**src/rtl/calc_mp_core_if.sv**
```systemverilog
// Request/response bundle for calc_mp_core: per-port command and data in,
// per-port response code and result out.
interface calc_mp_core_if #(
  parameter int NUM_PORTS = 4,
  parameter int DATA_W    = 32
);
  logic [NUM_PORTS-1:0][3:0]        req_cmd_in;
  logic [NUM_PORTS-1:0][DATA_W-1:0] req_data_in;
  logic [NUM_PORTS-1:0][1:0]        out_resp;
  logic [NUM_PORTS-1:0][DATA_W-1:0] out_data;

  modport master (
    output req_cmd_in,
    output req_data_in,
    input  out_resp,
    input  out_data
  );

  modport slave (
    input  req_cmd_in,
    input  req_data_in,
    output out_resp,
    output out_data
  );
endinterface

```
**src/rtl/calc_mp_core.sv**
```systemverilog
// Multi-port calculator: each port collects a command and two operands, then a
// shared round-robin arbiter feeds one pending request per cycle to a single ALU.
module calc_mp_core #(
  parameter int NUM_PORTS = 4,
  parameter int DATA_W    = 32
) (
  input  logic          c_clk,
  input  logic          reset,
  calc_mp_core_if.slave bus
);

  localparam int IDX_W = (NUM_PORTS > 1) ? $clog2(NUM_PORTS) : 1;

  localparam logic [1:0] ST_IDLE = 2'b00;
  localparam logic [1:0] ST_OP2  = 2'b01;
  localparam logic [1:0] ST_PEND = 2'b10;

  localparam logic [3:0] CMD_NOP = 4'b0000;
  localparam logic [3:0] CMD_ADD = 4'b0001;
  localparam logic [3:0] CMD_SUB = 4'b0010;
  localparam logic [3:0] CMD_SHL = 4'b0101;
  localparam logic [3:0] CMD_SHR = 4'b0110;

  localparam logic [1:0] RESP_OK  = 2'b01;
  localparam logic [1:0] RESP_ERR = 2'b10;

  localparam logic [DATA_W-1:0] DW_VAL = DATA_W'(DATA_W);

  logic [NUM_PORTS-1:0][1:0]        state_r;
  logic [NUM_PORTS-1:0][3:0]        cmd_r;
  logic [NUM_PORTS-1:0][DATA_W-1:0] op1_r;
  logic [NUM_PORTS-1:0][DATA_W-1:0] op2_r;
  logic [NUM_PORTS-1:0][1:0]        resp_r;
  logic [NUM_PORTS-1:0][DATA_W-1:0] data_r;

  logic [IDX_W-1:0] ptr_r;
  logic [IDX_W-1:0] gnt_idx_r;
  logic             gnt_vld_r;

  logic [NUM_PORTS-1:0] elig_s;
  logic [IDX_W-1:0]     gnt_idx_s;
  logic                 gnt_vld_s;
  logic [IDX_W:0]       cand_s;
  logic [IDX_W:0]       ptr_nxt_s;

  logic [3:0]        exe_cmd_s;
  logic [DATA_W-1:0] exe_op1_s;
  logic [DATA_W-1:0] exe_op2_s;
  logic [DATA_W:0]   sum_s;
  logic [DATA_W-1:0] shamt_s;
  logic [1:0]        exe_resp_s;
  logic [DATA_W-1:0] exe_data_s;

  // Eligibility: a port already in its execute cycle must not be granted twice
  always_comb begin
    for (int p = 0; p < NUM_PORTS; p++) begin
      elig_s[p] = (state_r[p] == ST_PEND) && !(gnt_vld_r && (gnt_idx_r == IDX_W'(p)));
    end
  end

  // Round-robin search starting at the pointer, plus the pointer's next value
  always_comb begin
    gnt_vld_s = 1'b0;
    gnt_idx_s = '0;
    cand_s    = '0;
    for (int i = 0; i < NUM_PORTS; i++) begin
      cand_s = {1'b0, ptr_r} + (IDX_W+1)'(i);
      if (cand_s >= (IDX_W+1)'(NUM_PORTS)) begin
        cand_s = cand_s - (IDX_W+1)'(NUM_PORTS);
      end else begin
        cand_s = cand_s;
      end
      if (!gnt_vld_s && elig_s[cand_s[IDX_W-1:0]]) begin
        gnt_vld_s = 1'b1;
        gnt_idx_s = cand_s[IDX_W-1:0];
      end else begin
        gnt_vld_s = gnt_vld_s;
      end
    end
    ptr_nxt_s = {1'b0, gnt_idx_s} + (IDX_W+1)'(1);
    if (ptr_nxt_s >= (IDX_W+1)'(NUM_PORTS)) begin
      ptr_nxt_s = '0;
    end else begin
      ptr_nxt_s = ptr_nxt_s;
    end
  end

  // Single-cycle ALU on the request granted in the previous cycle
  always_comb begin
    exe_cmd_s  = cmd_r[gnt_idx_r];
    exe_op1_s  = op1_r[gnt_idx_r];
    exe_op2_s  = op2_r[gnt_idx_r];
    sum_s      = {1'b0, exe_op1_s} + {1'b0, exe_op2_s};
    shamt_s    = exe_op2_s % DW_VAL;
    exe_resp_s = RESP_ERR;
    exe_data_s = '0;
    case (exe_cmd_s)
      CMD_ADD: begin
        if (sum_s[DATA_W]) begin
          exe_resp_s = RESP_ERR;
          exe_data_s = '0;
        end else begin
          exe_resp_s = RESP_OK;
          exe_data_s = sum_s[DATA_W-1:0];
        end
      end
      CMD_SUB: begin
        if (exe_op2_s > exe_op1_s) begin
          exe_resp_s = RESP_ERR;
          exe_data_s = '0;
        end else begin
          exe_resp_s = RESP_OK;
          exe_data_s = exe_op1_s - exe_op2_s;
        end
      end
      CMD_SHL: begin
        exe_resp_s = RESP_OK;
        exe_data_s = exe_op1_s << shamt_s;
      end
      CMD_SHR: begin
        exe_resp_s = RESP_OK;
        exe_data_s = exe_op1_s >> shamt_s;
      end
      default: begin
        exe_resp_s = RESP_ERR;
        exe_data_s = '0;
      end
    endcase
  end

  // Per-port request FSMs; a port leaves PEND as its result is registered
  always_ff @(posedge c_clk or negedge reset) begin
    if (!reset) begin
      state_r <= '0;
      cmd_r   <= '0;
      op1_r   <= '0;
      op2_r   <= '0;
    end else begin
      for (int p = 0; p < NUM_PORTS; p++) begin
        case (state_r[p])
          ST_IDLE: begin
            if (bus.req_cmd_in[p] != CMD_NOP) begin
              state_r[p] <= ST_OP2;
              cmd_r[p]   <= bus.req_cmd_in[p];
              op1_r[p]   <= bus.req_data_in[p];
            end
          end
          ST_OP2: begin
            state_r[p] <= ST_PEND;
            op2_r[p]   <= bus.req_data_in[p];
          end
          ST_PEND: begin
            if (gnt_vld_r && (gnt_idx_r == IDX_W'(p))) begin
              state_r[p] <= ST_IDLE;
            end
          end
          default: state_r[p] <= ST_IDLE;
        endcase
      end
    end
  end

  // Grant register and round-robin pointer
  always_ff @(posedge c_clk or negedge reset) begin
    if (!reset) begin
      gnt_vld_r <= 1'b0;
      gnt_idx_r <= '0;
      ptr_r     <= '0;
    end else begin
      gnt_vld_r <= gnt_vld_s;
      gnt_idx_r <= gnt_idx_s;
      if (gnt_vld_s) begin
        ptr_r <= ptr_nxt_s[IDX_W-1:0];
      end
    end
  end

  // One-cycle response pulse on the executed port; all other ports read zero
  always_ff @(posedge c_clk or negedge reset) begin
    if (!reset) begin
      resp_r <= '0;
      data_r <= '0;
    end else begin
      resp_r <= '0;
      data_r <= '0;
      if (gnt_vld_r) begin
        resp_r[gnt_idx_r] <= exe_resp_s;
        data_r[gnt_idx_r] <= exe_data_s;
      end
    end
  end

  assign bus.out_resp = resp_r;
  assign bus.out_data = data_r;

endmodule
```
**src/flat_wrapper.sv**
```systemverilog
// flat-port wrapper written by rule: the top's interface ports become plain ports
module calc_mp_core_flat 
#(
  parameter int NUM_PORTS = 4,
  parameter int DATA_W    = 32
)
  (c_clk, reset, bus_req_cmd_in, bus_req_data_in, bus_out_resp, bus_out_data);
  calc_mp_core_if #(.NUM_PORTS(NUM_PORTS), .DATA_W(DATA_W)) bus_i ();
  input  logic c_clk;
  input  logic reset;
  input wire logic [$bits(bus_i.req_cmd_in)-1:0] bus_req_cmd_in;
  input wire logic [$bits(bus_i.req_data_in)-1:0] bus_req_data_in;
  output wire logic [$bits(bus_i.out_resp)-1:0] bus_out_resp;
  output wire logic [$bits(bus_i.out_data)-1:0] bus_out_data;
  assign bus_i.req_cmd_in = bus_req_cmd_in;
  assign bus_i.req_data_in = bus_req_data_in;
  assign bus_out_resp = bus_i.out_resp;
  assign bus_out_data = bus_i.out_data;
  calc_mp_core #(.NUM_PORTS(NUM_PORTS), .DATA_W(DATA_W)) u_core (.c_clk(c_clk), .reset(reset), .bus(bus_i));
endmodule
```
**config.mk**
```make
export PLATFORM = ihp-sg13g2
export DESIGN_NAME = calc_mp_core_flat
export DESIGN_NICKNAME = d
export VERILOG_FILES = /design/src/rtl/calc_mp_core_if.sv /design/src/rtl/calc_mp_core.sv /design/src/flat_wrapper.sv
export SDC_FILE = /design/constraint.sdc
export NUM_CORES = 1
export LEC_CHECK = 0
export CORE_MARGIN = 20
export CORE_UTILIZATION = 40
export DETAILED_ROUTE_END_ITERATION = 6
export DONT_BUFFER_PORTS = 1
export GPL_ROUTABILITY_DRIVEN = 0
export SYNTH_ARGS = -nofsm -noshare
export SYNTH_HDL_FRONTEND = slang
export SYNTH_SLANG_ARGS = --single-unit
```
**constraint.sdc**
```tcl
create_clock -name c_clk -period 7.3 [get_ports c_clk]
set_clock_uncertainty 0.2 [all_clocks]
set_input_delay 0.73 -clock c_clk [delete_from_list [all_inputs] [get_ports c_clk]]
set_output_delay 0.73 -clock c_clk [all_outputs]
set_load 0.02 [all_outputs]
```
**ihp-sg13g2_excerpts/config.mk**
```make
# Some lines of ihp-sg13g2/config.mk
# A value set with ?= is a default, which the design's own settings replace.
export DONT_USE_CELLS += \
sg13g2_lgcp_1 \
sg13g2_sighold \
sg13g2_slgcp_1 \
sg13g2_dfrbp_2
export IO_PLACER_V ?= Metal2
export IO_PLACER_H ?= Metal3
export CORE_MARGIN ?= 17.5
export PLACE_DENSITY ?= 0.65
export MIN_ROUTING_LAYER    ?= Metal2
export MAX_ROUTING_LAYER    ?= Metal5
```
**ihp-sg13g2_excerpts/tech.lef**
```lef
# Some lines of ihp-sg13g2/lef/sg13g2_tech.lef
LAYER Metal2
  TYPE ROUTING ;
  DIRECTION VERTICAL ;
  PITCH 0.48 ;
  WIDTH 0.20 ;
END Metal2
LAYER Metal3
  TYPE ROUTING ;
  DIRECTION HORIZONTAL ;
  PITCH 0.42 ;
  WIDTH 0.20 ;
END Metal3
LAYER Metal4
  TYPE ROUTING ;
  DIRECTION VERTICAL ;
  PITCH 0.48 ;
  WIDTH 0.20 ;
END Metal4
LAYER Metal5
  TYPE ROUTING ;
  DIRECTION HORIZONTAL ;
  PITCH 0.42 ;
  WIDTH 0.20 ;
END Metal5
# Some lines of ihp-sg13g2/lef/sg13g2_stdcell.lef
SITE CoreSite
  CLASS CORE ;
  SIZE 0.48 BY 3.78 ;
END CoreSite
```
**ihp-sg13g2_excerpts/setRC.tcl**
```tcl
# Some lines of ihp-sg13g2/setRC.tcl
# kohm/um and pF/um, for estimates until the routed wires are extracted.
set_layer_rc -layer Metal2 -resistance 2.53519E-03 -capacitance 1.69121E-04
set_layer_rc -layer Metal3 -resistance 1.54329E-03 -capacitance 1.82832E-04
set_layer_rc -layer Metal4 -resistance 6.31424E-04 -capacitance 1.66454E-04
set_layer_rc -layer Metal5 -resistance 6.84051E-04 -capacitance 8.57431E-05
set_wire_rc -signal -resistance 2.07259E-03 -capacitance 1.73072E-04
set_wire_rc -clock -resistance 2.48603E-03 -capacitance 1.44812E-04
```
**ihp-sg13g2_excerpts/cells.lib**
```liberty
/* An excerpt, not the whole library; the values are those that the flow read. Cells: for some kinds
   of gate, the type with the most instances after synthesis of run 1. Some cells of the worst setup
   path after synthesis of run 1 are included. Some of that path's arcs have their delay table, with
   only the index points near the path's slews and loads. Of an arc's conditions, only those that
   set its delay on the path are kept. Everything else is left out. */
/* ihp-sg13g2/lib/sg13g2_stdcell_typ_1p20V_25C.lib */
library (sg13g2_stdcell_typ_1p20V_25C) {
  delay_model : table_lookup;
  capacitive_load_unit (1,pf);
  leakage_power_unit : "1pW";
  time_unit : "1ns";
  voltage_unit : "1V";
  nom_temperature : 25;
  nom_voltage : 1.2;
  operating_conditions (sg13g2_stdcell_typ_1p20V_25C) {
    process : 1;
    temperature : 25;
    voltage : 1.2;
  }
  lu_table_template (TIMING_DELAY_7x7ds1) {
    variable_1 : input_net_transition;
    variable_2 : total_output_net_capacitance;
  }
  cell (sg13g2_a221oi_1) {
    area : 14.5152;
    pin (Y) {
      direction : "output";
      function : "!((A1*A2)+(B1*B2)+C1)";
      timing () {
        related_pin : "C1";
        timing_sense : negative_unate;
        timing_type : combinational;
        when : "(!A1 * !A2 * B1 * !B2)";
        cell_rise (TIMING_DELAY_7x7ds1) {
          index_1 ("0.0186, 0.0966, 0.174");
          index_2 ("0.001, 0.0234, 0.039");
          values ( \
            "0.0608354, 0.227885, 0.341697", \
            "0.0892334, 0.26018, 0.37449", \
            "0.109292, 0.292247, 0.406441" \
          );
        }
      }
    }
    pin (A1) {
      direction : "input";
      capacitance : 0.00296655;
      rise_capacitance : 0.00294125;
      fall_capacitance : 0.00299185;
    }
    pin (A2) {
      direction : "input";
      capacitance : 0.00300247;
      rise_capacitance : 0.00305076;
      fall_capacitance : 0.00295419;
    }
    pin (B1) {
      direction : "input";
      capacitance : 0.00292453;
      rise_capacitance : 0.00291621;
      fall_capacitance : 0.00293285;
    }
    pin (B2) {
      direction : "input";
      capacitance : 0.00302059;
      rise_capacitance : 0.00308525;
      fall_capacitance : 0.00295594;
    }
    pin (C1) {
      direction : "input";
      capacitance : 0.0028559;
      rise_capacitance : 0.00293337;
      fall_capacitance : 0.00277843;
    }
  }
  cell (sg13g2_and2_1) {
    area : 9.072;
    pin (X) {
      direction : "output";
      function : "(A*B)";
      timing () {
        related_pin : "A";
        timing_sense : positive_unate;
        timing_type : combinational;
        cell_rise (TIMING_DELAY_7x7ds1) {
          index_1 ("0.0186, 0.0966, 0.174");
          index_2 ("0.001, 0.0234");
          values ( \
            "0.0662975, 0.135082", \
            "0.0984872, 0.168245", \
            "0.119611, 0.190195" \
          );
        }
      }
    }
    pin (A) {
      direction : "input";
      capacitance : 0.00254256;
      rise_capacitance : 0.00254437;
      fall_capacitance : 0.00254074;
    }
    pin (B) {
      direction : "input";
      capacitance : 0.00253612;
      rise_capacitance : 0.0025895;
      fall_capacitance : 0.00248274;
    }
  }
  cell (sg13g2_buf_1) {
    area : 7.2576;
    cell_leakage_power : 110.317;
    pin (X) {
      direction : "output";
      function : "A";
    }
    pin (A) {
      direction : "input";
      capacitance : 0.00226339;
      rise_capacitance : 0.00229273;
      fall_capacitance : 0.00223405;
    }
  }
  cell (sg13g2_buf_8) {
    area : 23.5872;
    pin (X) {
      direction : "output";
      function : "A";
      timing () {
        related_pin : "A";
        timing_sense : positive_unate;
        timing_type : combinational;
        cell_fall (TIMING_DELAY_7x7ds1) {
          index_1 ("0.0186, 0.0966, 0.174");
          index_2 ("0.001, 0.1872");
          values ( \
            "0.0630408, 0.128584", \
            "0.100198, 0.166951", \
            "0.124937, 0.193854" \
          );
        }
      }
    }
    pin (A) {
      direction : "input";
      capacitance : 0.00856578;
      rise_capacitance : 0.00870885;
      fall_capacitance : 0.00842272;
    }
  }
  cell (sg13g2_dfrbpq_1) {
    area : 48.9888;
    cell_leakage_power : 510.516;
    pin (Q) {
      direction : "output";
      function : "IQ";
    }
    pin (CLK) {
      direction : "input";
      capacitance : 0.00276968;
      rise_capacitance : 0.00296935;
      fall_capacitance : 0.00253673;
    }
    pin (D) {
      direction : "input";
      capacitance : 0.00141962;
      rise_capacitance : 0.00140953;
      fall_capacitance : 0.00142972;
    }
    pin (RESET_B) {
      direction : "input";
      capacitance : 0.00508666;
      rise_capacitance : 0.00509659;
      fall_capacitance : 0.00507838;
    }
    ff (IQ,IQN) {
      clear : "RESET_B'";
      clocked_on : "CLK";
      next_state : "D";
    }
  }
  cell (sg13g2_mux2_1) {
    area : 18.144;
    cell_leakage_power : 246.339;
    pin (X) {
      direction : "output";
      function : "(!S*A0)+(S*A1)";
    }
    pin (A0) {
      direction : "input";
      capacitance : 0.00278055;
      rise_capacitance : 0.00282301;
      fall_capacitance : 0.00273808;
    }
    pin (A1) {
      direction : "input";
      capacitance : 0.00288461;
      rise_capacitance : 0.0029269;
      fall_capacitance : 0.00284232;
    }
    pin (S) {
      direction : "input";
      capacitance : 0.00505031;
      rise_capacitance : 0.00509659;
      fall_capacitance : 0.00500403;
    }
  }
  cell (sg13g2_nand2_1) {
    area : 7.2576;
    cell_leakage_power : 81.2456;
    pin (Y) {
      direction : "output";
      function : "!(A*B)";
    }
    pin (A) {
      direction : "input";
      capacitance : 0.00288593;
      rise_capacitance : 0.00292764;
      fall_capacitance : 0.00284422;
    }
    pin (B) {
      direction : "input";
      capacitance : 0.00297812;
      rise_capacitance : 0.00309603;
      fall_capacitance : 0.0028602;
    }
  }
  cell (sg13g2_nand2_2) {
    area : 10.8864;
    pin (Y) {
      direction : "output";
      function : "!(A*B)";
      timing () {
        related_pin : "B";
        timing_sense : negative_unate;
        timing_type : combinational;
        cell_fall (TIMING_DELAY_7x7ds1) {
          index_1 ("0.0186, 0.0966, 0.174");
          index_2 ("0.001, 0.0468, 0.078");
          values ( \
            "0.0335398, 0.133185, 0.199677", \
            "0.0573555, 0.170153, 0.237361", \
            "0.0707263, 0.201703, 0.271956" \
          );
        }
      }
    }
    pin (A) {
      direction : "input";
      capacitance : 0.00559162;
      rise_capacitance : 0.00568422;
      fall_capacitance : 0.00549903;
    }
    pin (B) {
      direction : "input";
      capacitance : 0.00571313;
      rise_capacitance : 0.00595231;
      fall_capacitance : 0.00547395;
    }
  }
  cell (sg13g2_nor2_1) {
    area : 7.2576;
    cell_leakage_power : 82.9235;
    pin (Y) {
      direction : "output";
      function : "!(A+B)";
    }
    pin (A) {
      direction : "input";
      capacitance : 0.00304068;
      rise_capacitance : 0.00301218;
      fall_capacitance : 0.00306918;
    }
    pin (B) {
      direction : "input";
      capacitance : 0.00291906;
      rise_capacitance : 0.00299277;
      fall_capacitance : 0.00284534;
    }
  }
}
```
## Word level (Yosys, flattened, before mapping)

Index checks and enable logic that the tools add are counted.

- Flip-flop bits (word level): 421
- Input port bits: 146
- Output and inout bits: 136
- Logic and storage cells: 164

- Add/subtract/negate cells: 10
- Magnitude comparators: 12
- Equal/unequal tests: 23
- Shift-type cells: 2
- Mux-type cells: 51
- Bitwise logic cells: 2
- Reduce and logical (&&, ||, !) cells: 37

Operator list:

| operator | count |
|---|---|
| 32-bit 2-to-1 mux | 5 |
| 128-bit AND | 1 |
| 32-bit binary-select mux with 2-bit select | 2 |
| 128-bit 2-to-1 mux | 1 |
| 32-bit case mux with 4 select lines | 1 |
| 32-bit demux with 2-bit select | 1 |
| 2-bit 2-to-1 mux | 20 |
| 32-bit by 32-bit adder with 33-bit output | 1 |
| 32-bit > comparator | 1 |
| 32-bit by 5-bit left shift with 32-bit output | 1 |
| 32-bit by 5-bit >> shifter with 32-bit output | 1 |
| 32-bit subtractor | 1 |
| 2-bit case mux with 3 select lines | 5 |
| 2-bit AND reduction | 8 |
| 4-bit nonzero test | 4 |
| 2-bit by 3-bit less-than comparator with 1-bit output, second input constant | 5 |
| 2-bit == test, second input constant | 6 |
| 3-bit >= comparator, second input constant | 4 |
| 1-bit logical AND | 12 |
| 2-bit by 1-bit == test with 1-bit output, second input constant | 5 |
| 2-bit zero test | 5 |
| 8-bit AND | 1 |
| 1-bit binary-select mux with 2-bit select | 4 |
| 4-bit binary-select mux with 2-bit select | 1 |
| 16 further kinds | 41 |

## Longest topological paths before layout

Gate-level depths: netlist of run 1.

- Word-level depth: 19
- Gate-level depth with buffers: 24
- Mapped depth without buffers: 12

## Worst setup path after synthesis of run 1

Ideal clock, no wire load.

- Path kind: flip-flop to flip-flop
- From: reg u_core.gnt_idx_r[1]
- To: reg u_core.data_r, in the netlist u_core.bus.out_data[111]
- Arrival time: 2.430 ns
- Data required time: 6.975 ns
- Setup slack: 4.545 ns
- Stages on the path, launching flop included: 23
- Path buffers: 10
- Cell sequence: dfrbpq_1 buf_8 buf_16 buf_16 buf_16 mux4_1 buf_8 xnor2_1 nor4_2 and2_1 inv_1 a221oi_1 nor2_2 nor4_2 buf_8 or3_2 buf_8 nand2_2 buf_8 buf_16 a221oi_1 buf_2 nor2_2

- Cells in the longest elaborated chain, start to end: 7
- Elaborated cells on any way between the ends: 25
- Classes of those cells: 2 x add/sub; 3 x order compare; 4 x eq/ne; 2 x shift; 12 x mux; 1 x bitwise; 1 x reduce/logical

Ends and longest elaborated chain:

| element | RTL line | source |
|---|---|---|
| start: declaration | calc_mp_core.sv:37 | `logic [IDX_W-1:0] gnt_idx_r;` |
| start signal: assignment | calc_mp_core.sv:171 | `gnt_idx_r <= gnt_idx_s;` |
| 32-bit binary-select mux with 2-bit select, on equally long branches | calc_mp_core.sv:91, calc_mp_core.sv:92 |  |
| 32-bit 2-to-1 mux, on equally long branches | calc_mp_core.sv:91, calc_mp_core.sv:92 |  |
| 32-bit subtractor, or another cell as far along | calc_mp_core.sv:113 | `exe_data_s = exe_op1_s - exe_op2_s;` |
| 32-bit 2-to-1 mux, on equally long branches | calc_mp_core.sv:108, calc_mp_core.sv:99 |  |
| 32-bit case mux with 4 select lines | calc_mp_core.sv:97 | `case (exe_cmd_s)` |
| 128-bit AND (no line) * | - |  |
| 128-bit 2-to-1 mux * | calc_mp_core.sv:186 | `if (gnt_vld_r) begin` |
| end signal: indexed assignment | calc_mp_core.sv:188 | `data_r[gnt_idx_r] <= exe_data_s;` |
| end: declaration | calc_mp_core.sv:34 | `logic [NUM_PORTS-1:0][DATA_W-1:0] data_r;` |

Every way passes the cells marked *; elsewhere a longest branch is shown, timed or not. The select of a mux whose other input is x is not followed.
A chain may end at the register's enable or synchronous reset.

## Final worst setup path of run 1

- From: reg u_core.gnt_idx_r[1]
- To: reg u_core.data_r, in the netlist u_core.bus.out_data[114]

Same word-level chain as after synthesis.

## The excerpt's cells in the synthesized netlist of run 1

Cells by type:

| cell | count | area of all instances (sq um) |
|---|---|---|
| dfrbpq_1 | 421 | 20624.3 |
| mux2_1 | 359 | 6513.7 |
| nor2_1 | 141 | 1023.3 |
| buf_1 | 137 | 994.3 |
| nand2_1 | 134 | 972.5 |
| and2_1 | 39 | 353.8 |
| a221oi_1 | 38 | 551.6 |
| buf_8 | 24 | 566.1 |
| nand2_2 | 4 | 43.5 |
| types not in the excerpt (34) | 991 | 13493.7 |
| total | 2288 | 45136.9 |

## Worst setup path after synthesis of run 1, arc by arc

Ideal clock, no wire load.

- Path kind: flip-flop to flip-flop
- Clock arrival at the launching flip-flop: 0.0000 ns

Arc by arc:

| cell | arc | edges | input transition (ns) | fanout | load capacitance (pF) | cell delay (ns) |
|---|---|---|---|---|---|---|
| dfrbpq_1 | CLK->Q | rise->rise | 0.0000 | 1 | 0.0087 | 0.1698 |
| buf_8 | A->X | rise->rise | 0.0467 | 2 | 0.0347 | 0.0828 |
| buf_16 | A->X | rise->rise | 0.0318 | 10 | 0.1133 | 0.0847 |
| buf_16 | A->X | rise->rise | 0.0423 | 10 | 0.1058 | 0.0883 |
| buf_16 | A->X | rise->rise | 0.0408 | 10 | 0.0923 | 0.0849 |
| mux4_1 | S0->X | rise->fall | 0.0375 | 1 | 0.0084 | 0.2313 |
| buf_8 | A->X | fall->fall | 0.0551 | 6 | 0.0201 | 0.0872 |
| xnor2_1 | A->Y | fall->fall | 0.0244 | 4 | 0.0145 | 0.1320 |
| nor4_2 | C->Y | fall->rise | 0.1029 | 4 | 0.0114 | 0.1796 |
| and2_1 | A->X | rise->rise | 0.1618 | 1 | 0.0029 | 0.1223 |
| inv_1 | A->Y | rise->fall | 0.0312 | 1 | 0.0028 | 0.0276 |
| a221oi_1 | C1->Y | fall->rise | 0.0179 | 2 | 0.0093 | 0.1223 |
| nor2_2 | B->Y | rise->fall | 0.1854 | 4 | 0.0146 | 0.0895 |
| nor4_2 | C->Y | fall->rise | 0.0620 | 1 | 0.0087 | 0.1512 |
| buf_8 | A->X | rise->rise | 0.1376 | 9 | 0.0256 | 0.1166 |
| or3_2 | B->X | rise->rise | 0.0317 | 1 | 0.0087 | 0.0910 |
| buf_8 | A->X | rise->rise | 0.0341 | 9 | 0.0305 | 0.0750 |
| nand2_2 | B->Y | rise->fall | 0.0293 | 1 | 0.0084 | 0.0532 |
| buf_8 | A->X | fall->fall | 0.0391 | 5 | 0.0287 | 0.0826 |
| buf_16 | A->X | fall->fall | 0.0269 | 10 | 0.0383 | 0.0737 |
| a221oi_1 | B2->Y | fall->rise | 0.0234 | 1 | 0.0027 | 0.1239 |
| buf_2 | A->X | rise->rise | 0.1034 | 4 | 0.0230 | 0.1299 |
| nor2_2 | B->Y | rise->fall | 0.0601 | 1 | 0.0014 | 0.0306 |

- Arrival time: 2.4298 ns
- Data required time: 6.9749 ns
- Setup slack: 4.5451 ns

==> metrics.txt, run 1 <==
run status completed; capturing element type of the critical path register; number of global-route vias before repair around 18000; max-fanout violation count 0; top library cells by usage in the layout, fill and taps aside 421 x sg13g2_dfrbpq_1, 359 x sg13g2_mux2_1, 197 x sg13g2_buf_1, 141 x sg13g2_nor2_1, 134 x sg13g2_nand2_1; hold_buf cts 0; DP Cell Count roughly 2200; first-pass GRT wire length 150000 um; Layout area overhead 2.70%; HPWL after detailed placement between 80000 and 90000 um; synthesized area 0.0451 mm2; post-layout net count roughly 2400; number of vias in the routed layout 17567; final antenna diode count 0; top_reg_cell synth sg13g2_dfrbpq_1; count of maximum capacitance violations 0; Min-Delay Path Class register to register; post-synthesis net count 2434; average size of a mapped cell 19.7 um2; number of buffers inserted to repair setup after CTS 0; final clock period utilization by the worst path 0.669; synth top area cells sg13g2_dfrbpq_1 46%, sg13g2_mux2_1 14%, sg13g2_mux4_1 9.5%; Die Width 376 um; RSZ-0062 raised after global routing false; synthesized instance count 2288; maximum achievable frequency 0.205 GHz; initial core utilization 0.404; Clk Latency, worst-skew pair 0.31 ns; antenna violations before repair 0; Clk Tree Root Cell sg13g2_buf_16; clock tree sinks 421; top fanout value on the critical path 8; WL Metal3 48000 um; count of unique library cells instantiated by Yosys 43; aggregate global-route resource usage 0.0934; critical path startpoint category register; Die Outline Area 0.141 mm2; total negative slack 0 ns; most common cell after layout, fill and taps aside sg13g2_dfrbpq_1; Congestion Overflow GR 0; post-synth top area cell sg13g2_dfrbpq_1; clock tree from TritonCTS built; transition time of the tightest slew-check pin 0.869 ns; Std-Cell Rows 88; arrival time worst endpoint ~4.9 ns; share of post-route cells with drive strength above 1 0.0568; final instance count without filler cells 2272; sum of routed wire segments on Metal2 50500 um; number of gates given a new drive strength after cts 0; number of max-slew violations in the final report 0; Synth top area share 0.457; number of failing setup endpoints in the final timing report 0; CP required 7.27 ns; number of design-rule violations left by the first detailed-router iteration 1463; kind of critical path register to register; routed wirelength normalized by instance count about 46 um; relative max-transition margin 0.654; largest net degree at the start of global routing 422; clock slew at the register clock pins of the worst setup and hold paths 0.02 ns; count of buffers from port buffering 0; Post-DRT Antenna Nets 0; number of ports placed on the die boundary 282; length of routed Metal4 wiring 5270 um; Tapcells 0; Hold Violations, Final 0; portion of the post-synthesis area used by sequential elements 0.457; DR pass1 iterations 5; floorplan die height between 300 and 400 um; number of flip-flops and latches in the synthesized netlist 421; crit path time final around 4.9 ns; core region area between 0.1 and 0.15 mm2; sum of routed wire length over all layers 104000 um; vias per inst 7.73; number of clock buffers inserted by TritonCTS 62; Synth Warn # 1; Remaining DRCs 0; H-tree levels 3; buffers from clock root to sink, at most 3
-- metrics by stage --
step	instance area, um2	utilization	worst slack (ns)	hold WS [ns]
final	46400	0.415	2.41	0.114
after global placement	43400	0.389	2.59	0.0989
after detailed placement	43400	0.389	2.44	0.110
after global routing	46400	0.415	2.05	0.122
after CTS	46400	0.415	2.43	0.116
after floorplan	45100	-	4.55	0.0880
-- registers in the layout, indices dropped and copies added (netlist names) --
name and flops:
u_core.op2_r 128, u_core.cmd_r 16, u_core.op1_r 128, u_core.ptr_r 2
u_core.state_r 8, u_core.bus.out_data 128, u_core.bus.out_resp 8, u_core.gnt_idx_r 2
u_core.gnt_vld_r 1
-- critical path, cell delays in order (launching register included) --
cell and delay, ns:
sg13g2_dfrbpq_1 0.30, sg13g2_buf_1 0.34, sg13g2_buf_1 0.40, sg13g2_buf_1 0.40, sg13g2_mux4_1 0.41, sg13g2_buf_1 0.17
sg13g2_a22oi_1 0.16, sg13g2_and2_1 0.14, sg13g2_a21oi_2 0.08, sg13g2_a22oi_1 0.37, sg13g2_a221oi_1 0.28, sg13g2_nor2_2 0.15
sg13g2_nor4_2 0.08, sg13g2_buf_1 0.14, sg13g2_nor3_1 0.33, sg13g2_buf_1 0.20, sg13g2_buf_1 0.22, sg13g2_a221oi_1 0.13
sg13g2_a21o_1 0.18, sg13g2_nor2_1 0.07
-- path summary, 6_finish.rpt --
path | slack, ns | end | startpoint | cells past startpoint
max | 2.41 | u_core.bus.out_data[114] | u_core.gnt_idx_r[1] | 19
min | 0.11 | u_core.op2_r[37] | u_core.op2_r[37] | 1
max reg2reg | 2.41 | u_core.bus.out_data[114] | u_core.gnt_idx_r[1] | 19
min reg2reg | 0.11 | u_core.op2_r[37] | u_core.op2_r[37] | 1
max in group asynchronous | 6.13 | u_core.op2_r[40] | reset | 0
min in group asynchronous | 0.45 | u_core.op2_r[27] | reset | 0
-- layer usage --
metal   global-route usage  part of all wire  vias up
Metal1                   -                 -     8437
Metal5             0.00107            0.0042        -
Metal4             0.00598             0.051       22
Metal3               0.155              0.46      700
Metal2               0.219              0.48     8408
-- cell type report --
type	count	area (um2)
repair buffers	197	1430
clock buffers	66	2970
inverters	57	312
flip-flops and latches	421	20600
fillers	6476	65300
multi-input cells	1531	21000
-- synth_stat cells (5+ instances only) --
master	count
sg13g2_nand2_1	134
sg13g2_a21o_1	30
sg13g2_nor4_1	8
sg13g2_mux4_1	113
sg13g2_or3_1	9
sg13g2_nor2_1	141
sg13g2_nand2b_1	51
sg13g2_buf_8	24
sg13g2_nor2_2	34
sg13g2_dfrbpq_1	421
sg13g2_inv_1	56
sg13g2_a221oi_1	38
sg13g2_mux2_1	359
sg13g2_and2_1	39
sg13g2_buf_4	35
sg13g2_nor4_2	5
sg13g2_buf_1	137
sg13g2_a21oi_1	84
sg13g2_a21oi_2	8
sg13g2_nand3b_1	9
sg13g2_a22oi_1	47
sg13g2_nand4_1	12
sg13g2_or2_1	20
sg13g2_nor3_1	46
sg13g2_and3_1	9
sg13g2_nor2b_1	87
sg13g2_xor2_1	10
sg13g2_or4_1	6
sg13g2_buf_2	73
sg13g2_o21ai_1	122
sg13g2_buf_16	10
sg13g2_xnor2_1	41
sg13g2_nand3_1	52
-- cells by family after synthesis --
family          count (synthesis)  synth area share
flops                         421             0.457
simple gates                  678             0.133
mux                           472             0.240
buf+inv                       336            0.0775
compound gates                330            0.0763
xor+xnor                       51            0.0164
Power of run 1 is left out: the tool's default activity adds up to more than one toggle a clock period on the data nets, which glitch-free logic cannot reach.
==> run 2, diff against run 1 <==
==> constraint.sdc (replaced) <==
create_clock -name c_clk -period 4.4 [get_ports c_clk]
set_clock_uncertainty 0.2 [all_clocks]
set_input_delay 0.44 -clock c_clk [delete_from_list [all_inputs] [get_ports c_clk]]
set_output_delay 0.44 -clock c_clk [all_outputs]
set_load 0.02 [all_outputs]
==> run 2 against run 1 <==
Against the previous run: sequential share of layout area down 0.79 points; worst hold slack got worse by 0.054 ns; flip-flop and latch count stayed put; fmax increased by 19%; critical endpoint is now u_core.bus.out_data[101].
==> metrics.txt, run 2 (synthesis gave the netlist of run 1 again) <==
final standard cell area without fillers 0.0472 mm2; initial core utilization 0.404; global-route track usage on Metal3 0.152; aggregate global-route resource usage 0.0940; multi-input logic area ~0.021 mm2; Congestion Overflow GR 0; number of buffers inserted to repair setup after CTS 0; Global Route Metal4 Usage 0.00895; max-fanout violation count 0; Clk Latency, worst-skew pair 0.31 ns; number of ports placed on the die boundary 282; clock tree sinks roughly 420; placement-stage cell area 0.0436 mm2; critical path's largest stage delay 0.39 ns; number of global-route vias before repair 17927; critical path startpoint category register; RR Startpoint u_core.gnt_idx_r[1]; arrival time worst endpoint 4.08 ns; worst-case setup margin in the final layout 0.293 ns; Hold Violations, Final 0; number of failing setup endpoints in the final timing report 0; HPWL after detailed placement 83600 um; vias per inst 7.65; clock tree from TritonCTS built; Clk Tree Root Cell sg13g2_buf_16; combined flip-flop and latch cell area 0.0206 mm2; total negative slack 0 ns; first-pass GRT wire length between 150000 and 200000 um; kind of critical path register to register; number of design-rule violations left by the first detailed-router iteration 1274; final clock period utilization by the worst path 0.933; core region area around 0.11 mm2; maximum achievable frequency between 0.2 and 0.25 GHz; floorplan die height ~380 um; H-tree levels 3; antenna violations before repair 1; transition time of the tightest slew-check pin 0.930 ns; delay-heaviest family, CP simple AND/OR/NAND/NOR gates; number of max-slew violations in the final report 0; number of clock buffers inserted by TritonCTS 62; Remaining DRCs 0; sum of routed wire length over all layers 106000 um; CP most frequent cell sg13g2_buf_1; sequence of cells on the critical path buf_2 > buf_1 > buf_1 > buf_1 > mux4_1 > buf_1 > or2_1 > o21ai_1 > o21ai_1 > a22oi_1 > nor2b_1 > nor3_1 > nand3_1 > a21o_1 > nand3_1 > nand3_1 > nor2b_1; global-route track usage on Metal2 0.223; count of buffers from port buffering 0; most common cell after layout, fill and taps aside sg13g2_dfrbpq_1; Post-DRT Antenna Nets 0; final antenna diode count 0; routed wirelength normalized by instance count 45.3 um; top fanout value on the critical path 8; source of the worst hold timing path bus_req_data_in[7]; worst setup slack before clock tree synthesis 0.346 ns; top library cells by usage in the layout, fill and taps aside 421 x sg13g2_dfrbpq_1, 359 x sg13g2_mux2_1, 204 x sg13g2_buf_1, 141 x sg13g2_nor2_1, 134 x sg13g2_nand2_1; Die Width 376 um; count of maximum capacitance violations 0; fillcell total between 6000 and 7000; share of post-route cells with drive strength above 1 0.0634; Die Outline Area 0.141 mm2; capturing element type of the critical path register; number of vias in the routed layout 17860; Tapcells 0; Layout area overhead 4.55%; Std-Cell Rows just under 90; peak-usage layer in the global routing report Metal2; relative max-transition margin 0.629; Min-Delay Path Class input pin to register; clock slew at the register clock pins of the worst setup and hold paths 0.03 ns; DR pass1 iterations 5; buffers from clock root to sink, at most 3; crit path time final between 4 and 5 ns; post-layout net count 2478; RSZ-0062 raised after global routing false; Buf/Inv on CP 5; cell type of the slowest stage on the worst timing path sg13g2_mux4_1; run status completed; largest net degree at the start of global routing ~420; launching instance or port of the critical path u_core.gnt_idx_r[1]; CP required 4.37 ns
-- run 2: changes by cell type in the layout (fill, tap and decap cells not counted), sizes merged --
cell         previous run  this run
buf                   263       288
dlygate4sd3             0        37
-- run 2: worst reg2reg max path: cells and delay by family (launching register included) --
kind            cells  stage delay (ns)
simple gates        7             1.29
flops               1             0.31
compound gates      4             0.55
buf+inv             5             1.23
mux                 1             0.39
-- run 2: final cells by class --
type / count / share of cell area
clock buffers: 66 / 0.0630
multi-input cells: 1531 / 0.446
repair buffers: 259 / 0.0479
inverters: 57 / 0.00661
flip-flops and latches: 421 / 0.437
-- run 2: timing repair --
item / in CTS / in global routing
hold buffers: 12 / 25
setup endpoints to repair: 0 / 4
gates resized for setup: 0 / 1
hold endpoints to repair: 12 / 35
-- run 2: worst paths after layout --
path                       cells after the start                       end  slack, ns
max reg2reg                                   17  u_core.bus.out_data[101]       0.29
max in group asynchronous                      0   u_core.bus.out_data[73]       3.42
min in group asynchronous                      0          u_core.op1_r[90]       0.14
max                                           17  u_core.bus.out_data[101]       0.29
min                                            1           u_core.op1_r[7]       0.06
min reg2reg                                    1          u_core.op1_r[86]       0.11
-- run 2: per-layer routing --
metal   wire length [um]  part of all wire
Metal5               269            0.0025
Metal4              6620             0.063
Metal3             47400              0.45
Metal2             51300              0.49
-- run 2: per-stage QoR --
step,hold slack [ns],utilization,std cells
5_1_grt,0.0000528,0.423,2334
6_report,0.0601,0.423,2334
3_3_place_gp,0.100,0.391,2231
3_5_place_dp,0.110,0.391,2231
2_1_floorplan,0.0880,-,2288
4_1_cts,0.000564,0.419,2309
Power of run 2 is left out for the same reason.
